`src/rtl/mul_ctrl_pkg.sv`:
```
// Shared constants and FSM encoding for the shared-multiplier controller.
package mul_ctrl_pkg;
  localparam int unsigned MUL_WIDTH = 64;
  localparam int unsigned MUL_N_REQ = 4;
  localparam int unsigned MUL_ID_W  = $clog2(MUL_N_REQ);

  typedef enum logic [2:0] {
    StIdle,
    StClear,
    StStart,
    StRun,
    StResp
  } state_e;
endpackage

```
`src/rtl/rr_arbiter.sv`:
```
// Round-robin arbiter: search starts one past the last granted index.
// The pointer moves only when advance is high and some request is present.
module rr_arbiter #(
  parameter int unsigned N_REQ = 4,
  parameter int unsigned ID_W  = $clog2(N_REQ)
) (
  input  logic             clk,
  input  logic             reset,
  input  logic [N_REQ-1:0] req,
  input  logic             advance,
  output logic [N_REQ-1:0] gnt,
  output logic [ID_W-1:0]  idx
);

  logic [ID_W-1:0] r_last;
  logic            w_found;
  int unsigned     w_k;

  always_comb begin
    gnt     = '0;
    idx     = '0;
    w_found = 1'b0;
    w_k     = 0;
    for (int unsigned i = 1; i <= N_REQ; i++) begin
      w_k = (int'(r_last) + i) % N_REQ;
      if (!w_found && req[w_k[ID_W-1:0]]) begin
        w_found                = 1'b1;
        gnt[w_k[ID_W-1:0]]     = 1'b1;
        idx                    = w_k[ID_W-1:0];
      end
    end
  end

  // Start at N_REQ-1 so the first search after reset begins at index 0.
  always_ff @(posedge clk) begin
    if (reset) begin
      r_last <= ID_W'(N_REQ - 1);
    end else if (advance && w_found) begin
      r_last <= idx;
    end
  end

endmodule

```
`src/rtl/mul_share_ctrl.sv`:
```
// Shares one signed multiplier among N_REQ clients: arbitrate, clear/start, await done, respond.
// Optional MUL_ZERO_BYPASS_EN: zero operands skip the multiplier and respond with 0.
module mul_share_ctrl
  import mul_ctrl_pkg::*;
#(
  parameter int unsigned N_REQ = MUL_N_REQ,
  parameter int unsigned WIDTH = MUL_WIDTH,
  parameter int unsigned ID_W  = $clog2(N_REQ)
) (
  input  logic                   clk,
  input  logic                   reset,
  input  logic [N_REQ-1:0]       req,
  input  logic [N_REQ*WIDTH-1:0] req_multiplier,
  input  logic [N_REQ*WIDTH-1:0] req_multiplicand,
  output logic [N_REQ-1:0]       gnt,
  output logic                   resp_valid,
  input  logic                   resp_ready,
  output logic [ID_W-1:0]        resp_id,
  output logic [2*WIDTH-1:0]     resp_result,
  output logic                   busy,
  output logic                   mul_op_clear,
  output logic                   mul_op_start,
  output logic [WIDTH-1:0]       mul_multiplier,
  output logic [WIDTH-1:0]       mul_multiplicand,
  input  logic                   mul_op_done,
  input  logic [2*WIDTH-1:0]     mul_result
);

  state_e             r_state;
  logic               r_resp_valid;
  logic               r_op_clear;
  logic               r_op_start;
  logic [ID_W-1:0]    r_resp_id;
  logic [2*WIDTH-1:0] r_resp_result;
  logic [WIDTH-1:0]   r_mul_multiplier;
  logic [WIDTH-1:0]   r_mul_multiplicand;

  logic               w_idle;
  logic [N_REQ-1:0]   w_arb_gnt;
  logic [ID_W-1:0]    w_arb_idx;
  logic [WIDTH-1:0]   w_win_a;
  logic [WIDTH-1:0]   w_win_b;

  assign w_idle  = (r_state == StIdle) && !reset;
  assign w_win_a = req_multiplier[w_arb_idx*WIDTH +: WIDTH];
  assign w_win_b = req_multiplicand[w_arb_idx*WIDTH +: WIDTH];

  rr_arbiter #(
    .N_REQ (N_REQ),
    .ID_W  (ID_W)
  ) u_arb (
    .clk     (clk),
    .reset   (reset),
    .req     (req),
    .advance (w_idle),
    .gnt     (w_arb_gnt),
    .idx     (w_arb_idx)
  );

`ifdef MUL_ZERO_BYPASS_EN
  logic w_win_zero;
  assign w_win_zero = (w_win_a == '0) || (w_win_b == '0);
`endif

  always_ff @(posedge clk) begin
    if (reset) begin
      r_state            <= StIdle;
      r_resp_valid       <= 1'b0;
      r_op_clear         <= 1'b0;
      r_op_start         <= 1'b0;
      r_resp_id          <= '0;
      r_resp_result      <= '0;
      r_mul_multiplier   <= '0;
      r_mul_multiplicand <= '0;
    end else begin
      r_op_clear <= 1'b0;
      r_op_start <= 1'b0;
      unique case (r_state)
        StIdle: begin
          if (|req) begin
            r_resp_id <= w_arb_idx;
`ifdef MUL_ZERO_BYPASS_EN
            if (w_win_zero) begin
              r_resp_result <= '0;
              r_resp_valid  <= 1'b1;
              r_state       <= StResp;
            end else begin
              r_mul_multiplier   <= w_win_a;
              r_mul_multiplicand <= w_win_b;
              r_op_clear         <= 1'b1;
              r_state            <= StClear;
            end
`else
            r_mul_multiplier   <= w_win_a;
            r_mul_multiplicand <= w_win_b;
            r_op_clear         <= 1'b1;
            r_state            <= StClear;
`endif
          end
        end
        StClear: begin
          r_op_start <= 1'b1;
          r_state    <= StStart;
        end
        StStart: r_state <= StRun;
        StRun: begin
          if (mul_op_done) begin
            r_resp_result <= mul_result;
            r_resp_valid  <= 1'b1;
            r_state       <= StResp;
          end
        end
        StResp: begin
          if (resp_ready) begin
            r_resp_valid <= 1'b0;
            r_state      <= StIdle;
          end
        end
        default: r_state <= StIdle;
      endcase
    end
  end

  assign gnt              = w_idle ? w_arb_gnt : '0;
  assign busy             = (r_state != StIdle);
  assign resp_valid       = r_resp_valid;
  assign resp_id          = r_resp_id;
  assign resp_result      = r_resp_result;
  // The multiplier is held cleared for the whole reset window.
  assign mul_op_clear     = r_op_clear | reset;
  assign mul_op_start     = r_op_start;
  assign mul_multiplier   = r_mul_multiplier;
  assign mul_multiplicand = r_mul_multiplicand;

endmodule
```
`config.mk`:
```
export PLATFORM = asap7
export DESIGN_NAME = mul_share_ctrl
export DESIGN_NICKNAME = d
export VERILOG_FILES = /design/src/rtl/mul_ctrl_pkg.sv /design/src/rtl/rr_arbiter.sv /design/src/rtl/mul_share_ctrl.sv
export SDC_FILE = /design/constraint.sdc
export NUM_CORES = 1
export LEC_CHECK = 0
export BUFFER_PORTS_ARGS = -buffer_cell BUFx2_ASAP7_75t_R
export CAP_MARGIN = 20
export CORE_AREA = 2.5 2.5 28.5 28.7
export CORNER = WC
export DETAILED_ROUTE_END_ITERATION = 7
export DIE_AREA = 0 0 31 31.2
export PLACE_DENSITY = 0.71
export SLEW_MARGIN = 20
export SYNTH_ARGS = -nofsm -noshare
export SYNTH_HDL_FRONTEND = slang
export SYNTH_HIERARCHICAL = 1
export SYNTH_MINIMUM_KEEP_SIZE = 0
export SYNTH_SLANG_ARGS = --single-unit
```
`constraint.sdc`:
```
# times in ps, capacitances in fF
create_clock -name clk -period 530 [get_ports clk]
set_clock_uncertainty 15 [all_clocks]
set_input_delay 79.5 -clock clk [delete_from_list [all_inputs] [get_ports clk]]
set_output_delay 79.5 -clock clk [all_outputs]
set_load 5 [all_outputs]
```
==> results.json, run 1 <==
{
  "slew_violations": 0,
  "route.m3.wl_mm": 3.748,
  "p_leak_nw": 4315,
  "grt_pass1_vias": 20982,
  "routed-via-count": 23681,
  "finalPower_mw": 1.610,
  "dr.first_iter.drc_count": 729,
  "slew_headroom": 0.2994,
  "wl_m2_mm": 3.293,
  "path_clk_slew_ps": 25,
  "yosys_most_used_dff": "DFFHQNx1",
  "yosysWarningCount": 33,
  "final_net_count": 3839,
  "drv_cap": 0,
  "rsz0062_at_grt": "yes",
  "synthesis.area_um2": 246.1,
  "wl_per_cell_um": 3.105,
  "r2r_start": "u_arb/r_last[0]",
  "period_share": 1.035,
  "r2r-end": "mul_multiplier[44]",
  "p_seq_frac": 0.352,
  "dp_hpwl_mm": 8.701,
  "coreArea_um2": 671.8,
  "grt_pass1_wl_mm": 14.24,
  "crit_type": "register to register",
  "worstHoldPathType": "input port to register",
  "power.density_mw_per_mm2": 4885,
  "setup_slack_ps": -18.71,
  "cts-root-buf": "BUFx8",
  "place_area_um2": 303.6,
  "post-route-util": 0.4906,
  "async_flop_share": 0,
  "grt_max_degree": 76,
  "critPathBufInv": 4,
  "outcome": "finished, violations left",
  "drc": 0,
  "fin_tns_setup_ps": -730.7,
  "pwr-share-comb": 0.413,
  "overflow": 0,
  "ys_seq_area_frac": 0.3151,
  "cts_buffers": 17,
  "totalWireLength_mm": 10.69,
  "r2r_slack_ps": -19,
  "critPathSlowestCell": "DFFHQNx1",
  "die_y_um": 31.20,
  "violations": "negative setup slack",
  "crit_family": "compound AO/OA/AOI/OAI gates",
  "n_fill_cell": 3458,
  "endpoint_kind": "register",
  "syn-num-nets": 2964,
  "n_antenna_cell": 0,
  "clockBufferDepth": 3,
  "p_int_mw": 1.063,
  "place_inst": 3248,
  "via_per_inst": 6.880,
  "p_sw_mw": 0.5430,
  "switching_share": 0.3372,
  "io_buffers": 913,
  "post-route-cell-area_um2": 329.6,
  "holdPathStages": 4,
  "fp.dieArea_um2": 967.2,
  "path_cells": "BUFx3 -> AO22x1 -> AO21x1 -> AO21x2 -> BUFx6f -> BUFx12f -> BUFx12f -> OA211x2 -> AO21x1 -> OAI21x1",
  "ios": 914,
  "timing.final.crit_period_ps": 548.7,
  "rows": 96,
  "cp_data_required_time_ps": 608,
  "cts_tree": "done",
  "initial_core_util": 0.3664,
  "dr_wl_m4_mm": 2.142,
  "worst_slew_pin_slew_ps": 224.2,
  "cpPeakStageDelay_ps": 86,
  "timing_hold_violations_final": 0,
  "die_w_um": 31,
  "final_cells": 3442,
  "grt_usage": 0.1225,
  "first_pass_iters": 4,
  "reg2reg_depth": 10,
  "fmax_mhz": 1822,
  "holdCritStartpoint": "resp_ready",
  "layout-drive-gt1-share": 0.4783,
  "h-tree-depth": 1,
  "ys_ff_latch": 266,
  "syn_to_final_growth_pct": 33.91,
  "hold_end": "resp_valid",
  "finalSetupViolCount": 80,
  "crit_arrival_ps": 627,
  "start_kind": "register",
  "clock_power_share": 0.235,
  "insertion_delay_ps": 124,
  "ant_nets": 0,
  "clock_sinks": 266,
  "ir_drop_mv": 2.911,
  "synthCells": 2316,
  "syn_area_per_cell_um2": 0.1063,
  "yosysUniqueCellTypes": 28,
  "gp_congestion": 0.6176,
  "path_max_fanout": 8
}
==> kinds of logic (layout without fill, tap and decap cells) <==
kind of cell | Yosys count | count (layout) | synth area share
flip-flops | 266 | 266 | 0.3151
buffers and inverters | 841 | 1726 | 0.1994
AND/OR/NAND/NOR | 543 | 543 | 0.1941
AO/OA/AOI/OAI | 666 | 666 | 0.2914
==> cell type report <==
class,instances,area [um^2],share of cell area
repair buffers,1166,94.99,0.2882
flip-flops and latches,266,77.57,0.2353
repair inverters,1,0.08748,0.0002654
inverters,530,23.33,0.07078
clock inverters,4,0.3645,0.001106
well taps,241,7.028,0.02132
multi-input cells,1209,119.7,0.3631
clock buffers,25,6.546,0.01986
==> worst max-delay path by stage <==
| stage | startpoint | to | slack, ps | cells past startpoint |
|---|---|---|---|---|
| global placement | req[2] | mul_multiplier[37] | -8 | 10 |
| global route | u_arb/r_last[0] | mul_multiplier[60] | -27 | 11 |
| detailed placement | req[2] | mul_multiplier[37] | -11 | 10 |
| floorplan | req[1] | mul_multiplier[30] | 6 | 10 |
| finish | u_arb/r_last[0] | mul_multiplier[44] | -19 | 10 |
| CTS | u_arb/r_last[1] | gnt[0] | -17 | 6 |
==> cells in the final DEF, fill, tap and decap left out <==
cell	count
INVx6	2
AND2x4	1
AND3x1	6
BUFx5	4
AO21x2	1
INVx4	2
OA211x2	316
OR2x2	1
BUFx8	3
AOI21x1	59
INVx5	1
AND4x1	2
NAND2x2	2
OA21x2	3
INVx1	526
BUFx16f	15
AO221x1	2
AND2x2	4
OAI21x1	72
NAND3x1	1
AO21x1	208
NOR2x1	73
BUFx6f	30
OR3x1	131
INVx3	2
AO22x1	3
BUFx2	1069
BUFx3	22
INVx2	2
OA222x2	1
AND3x4	1
DFFHQNx1	266
BUFx4	1
BUFx12f	35
NAND2x1	318
BUFx10	2
BUFx4f	8
OA22x2	1
BUFx24	2
OR4x1	3
==> cells in the mapped netlist, types with 2 or more instances <==
library cell / n / area [um^2]
AND2x2: 4 / 0.3499
AND3x1: 7 / 0.6124
AND4x1: 2 / 0.2041
AO21x1: 209 / 18.28
AO221x1: 2 / 0.2916
AO22x1: 3 / 0.3937
AOI21x1: 59 / 6.882
BUFx12f: 7 / 1.837
BUFx2: 233 / 16.99
BUFx3: 55 / 4.811
BUFx4f: 3 / 0.3499
BUFx6f: 13 / 1.895
DFFHQNx1: 266 / 77.57
INVx1: 529 / 23.14
NAND2x1: 319 / 27.91
NOR2x1: 73 / 6.386
OA211x2: 316 / 36.86
OA21x2: 3 / 0.3062
OAI21x1: 72 / 8.398
OR3x1: 131 / 11.46
OR4x1: 3 / 0.3062
==> through the flow <==
| stage | setup WS (ps) | hold WS [ps] |
|---|---|---|
| 5_1_grt | -27.02 | 6.481 |
| 3_3_place_gp | -8.124 | 78.07 |
| 2_1_floorplan | 5.568 | 75.90 |
| 6_report | -18.71 | 11.41 |
| 3_5_place_dp | -10.64 | 77.89 |
| 4_1_cts | -16.85 | 4.196 |
==> layer usage <==
| metal | global-route usage | share of wire | up-vias |
|---|---|---|---|
| M1 | - | - | 9007 |
| M2 | 0.2410 | 0.31 | 11845 |
| M3 | 0.1800 | 0.35 | 2191 |
| M5 | 0.09983 | 0.14 | 12 |
| M7 | 0 | 0.00019 | - |
| M4 | 0.1005 | 0.20 | 622 |
| M6 | 0 | 0.00019 | 4 |
==> state kept, by name, summed over array words and instances, names as in the netlist <==
signal / flops
mul_multiplicand: 64
resp_valid: 1
u_arb/r_last: 2
resp_id: 2
r_op_clear: 1
mul_multiplier: 64
resp_result: 128
mul_op_start: 1
r_state: 3
==> power groups by stage <==
stage	logic [mW]	clock network (mW)	registers [mW]
detailed placement	0.603	0	0.582
global route	0.692	0.396	0.569
floorplan	0.443	0	0.577
CTS	0.621	0.382	0.567
finish	0.665	0.378	0.567
global placement	0.601	0	0.582
==> tightest hold or removal path, cell delays in order <==
cell     delay, ps
BUFx2           22
BUFx2           26
AO221x1         32
INVx1           11
==> timing repair <==
item	4_1_cts	5_1_grt
pin swaps	5	20
resized for setup	11	115
gates cloned	0	19
setup endpoints to repair	5	119
hold endpoints to repair	143	0
setup buffers	7	7
hold buffers	132	0
Power figures use the tool's default switching activity.
==> run 2, diff against run 1 <==
Settings changed: ABC_AREA set to 1, CORE_AREA 2.5 2.5 28.5 28.7 to 1.2 1.2 30.1 30.3, DIE_AREA 0 0 31 31.2 to 0 0 31.3 31.5, GPL_ROUTABILITY_DRIVEN set to 0, PLACE_DENSITY 0.71 to 0.62.
==> results.json, run 2 <==
{
  "layout-drive-gt1-share": 0.5888,
  "routed-via-count": 26888,
  "initial_core_util": 0.3123,
  "synthesis.area_um2": 260.2,
  "finalSetupViolCount": 135,
  "pre_cts_ws_ps": -123.8,
  "drc": 0,
  "path_max_fanout": 6,
  "grt_pass1_vias": 25911,
  "power.density_mw_per_mm2": 7722,
  "ios": 914,
  "final_net_count": 4562,
  "ys_ff_latch": 266,
  "fmax_mhz": 1430,
  "worstHoldPathType": "input port to register",
  "multiInputGateArea_um2": 163.7,
  "yosysWarningCount": 33,
  "worst_slew_pin_slew_ps": 245.9,
  "timing.final.crit_period_ps": 699.1,
  "h-tree-depth": 1,
  "n_fill_cell": 3848,
  "first_pass_iters": 4,
  "coreArea_um2": 833.1,
  "n_antenna_cell": 0,
  "place_inst": 3402,
  "start_kind": "register",
  "synth_area_leaders": "DFFHQNx1 (30%), NOR2x1 (16%), OAI21x1 (13%)",
  "wl_per_cell_um": 2.492,
  "final_cell_mix": "BUFx2 (1598), NOR2x1 (395), OAI21x1 (282)",
  "synth_top_area_share": 0.2982,
  "largest_reg_flops": 128,
  "endpoint_kind": "output pin",
  "yosysUniqueCellTypes": 31,
  "cts_buffers": 18,
  "timing_hold_violations_final": 0,
  "die_w_um": 31.30,
  "period_share": 1.319,
  "path_clk_slew_ps": 23,
  "crit_type": "register to output pin",
  "outcome": "finished, violations left",
  "ir_drop_mv": 3.156,
  "p_leak_nw": 5830,
  "setup_slack_ps": -169.1,
  "final_cells": 4193,
  "post-route-util": 0.5222,
  "overflow": 0,
  "async_flop_share": 0,
  "syn_to_final_growth_pct": 67.21,
  "ant_nets": 0,
  "io_buffers": 913,
  "yosys.area.top_type": "DFFHQNx1",
  "fin_tns_setup_ps": -19670,
  "clock_sinks": 266,
  "dr.first_iter.drc_count": 326,
  "via_per_inst": 6.413,
  "die_y_um": 31.50,
  "slew_violations": 0,
  "rows": 107,
  "cts-root-buf": "BUFx8",
  "syn_area_per_cell_um2": 0.1165,
  "grt_max_degree": 66,
  "hold_ws_ps": 6.118,
  "clockBufferDepth": 3,
  "drv_cap": 0,
  "yosys_most_used_dff": "DFFHQNx1",
  "grt_pass1_wl_mm": 14.75,
  "mostFrequentLayoutCell": "BUFx2",
  "yosys.cell_count.top_type": "NOR2x1",
  "slew_headroom": 0.2315,
  "insertion_delay_ps": 129,
  "totalWireLength_mm": 10.45,
  "synthCells": 2233,
  "dp_hpwl_mm": 7.448,
  "cp_data_required_time_ps": 436,
  "cts_tree": "done",
  "violations": "negative setup slack",
  "syn-num-nets": 2881,
  "ys_seq_area_frac": 0.2982,
  "fp.dieArea_um2": 986.0,
  "ys_top_cells_by_count": "NOR2x1 (464), OAI21x1 (282), INVx1 (277)",
  "rsz0062_at_grt": "yes",
  "crit_arrival_ps": 605,
  "grt_usage": 0.1193,
  "seq_area_um2": 77.57
}
==> run 2: cell types whose count changed after synthesis, sizes merged, moves of 129 or more <==
cell and delta:
NAND2 -183, OR3 -129, NOR2 +393, BUF -136
INV -246, OAI21 +210, OA211 -316
==> run 2: layout make-up <==
cell class,count,share of cell area
timing repair inverter,2,0.0008379
timing repair buffer,1834,0.3801
clock inverter,5,0.001609
tap,268,0.01797
sequential,266,0.1783
inverter,284,0.02966
clock buffer,26,0.01515
multi-input combinational,1508,0.3764
==> run 2: critical path, cell delays in order (launching register included) <==
cell      delay [ps]
DFFHQNx1          95
BUFx6f            44
BUFx6f            30
AND2x4            32
NOR2x1            19
NOR2x1            20
NOR2x1            25
NAND2x1           22
BUFx3             34
OA21x2            36
OA21x2            27
NAND2x1           15
AND3x1            42
BUFx6f            33
==> run 2: where the power goes <==
part	switching, mW	total, mW	internal, mW
Combinational	1.16	2.33	1.16
Clock	0.181	0.387	0.206
Sequential	0.0443	0.642	0.597
Total	1.39	3.36	1.97
==> run 2: what timing repair did <==
action	CTS	global route
setup buffers	50	25
endpoints found under the setup margin	134	134
gates resized for setup	419	158
endpoints found under the hold margin	251	24
hold buffers	600	36
pin swaps	228	102
gates cloned	41	20
==> run 2: path summary, 6_finish.rpt <==
kind                   startpoint  cells past startpoint  slack [ps]                    to
min          req_multiplicand[83]                      5           6  mul_multiplicand[19]
min reg2reg            resp_id[0]                      1          71            resp_id[0]
max               u_arb/r_last[0]                     13        -169                gnt[0]
max reg2reg       u_arb/r_last[0]                     19        -167    mul_multiplier[41]
==> run 2: per-layer routing <==
layer  track usage  vias up  wire (um)
M2          0.2449    13781       3405
M4         0.05916      609       1514
M1               -    10458          -
M5         0.05106       10        833
M3          0.2308     2030       4692
M6               0        0          5
M7               0        -          0
==> run 2: stage by stage <==
step	power, mW	instance area [um^2]
floorplan	1.878	265.0
global placement	2.210	339.0
detailed placement	2.211	339.0
CTS	3.190	422.5
global route	3.464	435.0
finish	3.359	435.0
==> run 2: kinds of logic after synthesis <==
logic type                after synthesis  share of synthesized area
AOI/OAI and AO/OA                     699                     0.3196
DFF                                   266                     0.2982
and+or+nand+nor                       807                     0.2751
xor gates and xnor gates                2                   0.001233
buffers and inverters                 459                     0.1059
==> run 3, diff against run 2 <==
==> constraint.sdc (replaced) <==
# times in ps, capacitances in fF
create_clock -name clk -period 530 [get_ports clk]
set_clock_uncertainty 15 [all_clocks]
set_input_delay 53 -clock clk [delete_from_list [all_inputs] [get_ports clk]]
set_output_delay 53 -clock clk [all_outputs]
set_load 5 [all_outputs]
==> results.json, run 3 (synthesis results as in run 2) <==
{
  "final_net_count": 5068,
  "hold_ws_ps": 2.976,
  "switching_share": 0.4281,
  "totalWireLength_mm": 10.81,
  "cts_tree": "done",
  "syn_to_final_growth_pct": 73.50,
  "route.m3.wl_mm": 5.100,
  "clock_sinks": 266,
  "timing.final.crit_period_ps": 671.4,
  "crit_type": "register to register",
  "ios": 914,
  "drv_cap": 0,
  "first_pass_iters": 4,
  "crit_arrival_ps": 757,
  "clockBufferDepth": 3,
  "slew_violations": 0,
  "insertion_delay_ps": 129,
  "ant_nets": 0,
  "initial_core_util": 0.3123,
  "dr_wl_m4_mm": 1.569,
  "p_sw_mw": 1.293,
  "n_antenna_cell": 0,
  "endpoint_kind": "register",
  "fmax_mhz": 1489,
  "die_w_um": 31.30,
  "finalPower_mw": 3.020,
  "largest_reg_flops": 128,
  "clock_power_share": 0.130,
  "cts-root-buf": "BUFx8",
  "final_cells": 4698,
  "post-route-util": 0.5418,
  "setup_slack_ps": -141.4,
  "finalSetupViolCount": 134,
  "p_int_mw": 1.721,
  "ir_drop_mv": 2.791,
  "n_fill_cell": 3651,
  "dr.first_iter.drc_count": 342,
  "h-tree-depth": 1,
  "pre_cts_ws_ps": -120.9,
  "p_leak_nw": 5793,
  "rows": 107,
  "wl_per_cell_um": 2.302,
  "final_cell_mix": "BUFx2 (2174), NOR2x1 (453), OAI21x1 (282)",
  "grt_pass1_vias": 25853,
  "fp.dieArea_um2": 986.0,
  "cp_data_required_time_ps": 615,
  "layout-drive-gt1-share": 0.6147,
  "outcome": "finished, violations left",
  "power.density_mw_per_mm2": 6691,
  "path_max_fanout": 8,
  "pwr-share-comb": 0.657,
  "grt_pass1_wl_mm": 14.42,
  "overflow": 0,
  "period_share": 1.267,
  "drc": 0,
  "via_per_inst": 6.264,
  "slew_headroom": 0.4087,
  "die_y_um": 31.50,
  "place_inst": 3413,
  "wl_m2_mm": 3.400,
  "mostFrequentLayoutCell": "BUFx2",
  "worstHoldPathType": "input port to register",
  "cts_buffers": 18,
  "io_buffers": 913,
  "worst_slew_pin_slew_ps": 189.2,
  "routed-via-count": 29426,
  "dp_hpwl_mm": 7.448,
  "p_seq_frac": 0.213,
  "grt_max_degree": 65,
  "coreArea_um2": 833.1,
  "start_kind": "register",
  "timing_hold_violations_final": 0,
  "violations": "negative setup slack",
  "rsz0062_at_grt": "yes",
  "grt_usage": 0.1164,
  "path_clk_slew_ps": 23
}
[run 3: cell types whose count changed in the layout (fill, tap and decap cells not counted), moves of 2 or more]
| cell | change |
|---|---|
| BUFx2 | +576 |
| BUFx12f | -87 |
| NOR2x1 | +58 |
| NOR2x2 | -58 |
| NAND2x1 | +35 |
| NAND2x2 | -35 |
| BUFx6f | +16 |
| BUFx4f | -14 |
| BUFx3 | +9 |
| BUFx10 | +5 |
| BUFx5 | -3 |
| INVx5 | +2 |
| INVx8 | +2 |
[run 3: metal layers]
metal  share of wire  up-vias  track usage
M2              0.31    14976       0.2357
M5             0.068        8      0.04994
M4              0.15      603      0.06210
M3              0.47     2366       0.2246
M1                 -    11469            -
M6          0.000092        4            0
M7           0.00055        -            0
[run 3: repair_timing]
action,CTS,global route
setup buffers,36,3
pin swaps,39,13
gates resized for setup,186,14
endpoints found under the setup margin,134,134
hold buffers,702,493
gates cloned,21,1
hold endpoints to repair,264,130
[run 3: final timing paths]
path,startpoint,end,slack [ps],cells after the start
max,u_arb/r_last[0],mul_multiplicand[37],-141,16
max reg2reg,u_arb/r_last[0],mul_multiplicand[37],-141,16
min reg2reg,resp_id[0],resp_id[0],71,1
min,req_multiplicand[28],mul_multiplicand[28],3,6
[run 3: layout make-up]
class	count	area [um^2]	share of cell area
timing repair inverter	2	0.2916	0.0006461
clock buffer	22	6.386	0.01415
sequential	266	77.57	0.1719
inverter	284	12.86	0.02849
tap	268	7.815	0.01731
timing repair buffer	2340	186.9	0.4140
multi-input combinational	1508	158.4	0.3508
clock inverter	8	1.225	0.002713
[run 3: through the flow]
| step | setup TNS [ps] | cell area (um^2) |
|---|---|---|
| 2_1_floorplan | -14625 | 265.0 |
| 3_3_place_gp | -13519 | 340.4 |
| 3_5_place_dp | -14156 | 340.4 |
| 4_1_cts | -16556 | 414.6 |
| 5_1_grt | -19267 | 451.4 |
| 6_report | -15787 | 451.4 |
[run 3: critical path: stages, from the launching register on]
cell and delay [ps]:
DFFHQNx1 89, BUFx6f 44, XOR2x2 57, OAI21x1 23, NAND2x1 33, NOR2x2 34, NAND2x1 30, BUFx2 33
OAI21x1 16, AO21x2 52, BUFx6f 39, BUFx16f 35, BUFx6f 33, BUFx12f 26, AOI21x1 25, AOI211x1 25
NOR2x1 20
[run 3: power by group through the flow]
stage	Sequential [mW]	Combinational [mW]	Clock, mW
3_3_place_gp	0.656	1.57	0
4_1_cts	0.641	1.91	0.399
3_5_place_dp	0.656	1.57	0
5_1_grt	0.646	2.06	0.412
2_1_floorplan	0.649	1.23	0
6_report	0.642	1.99	0.392
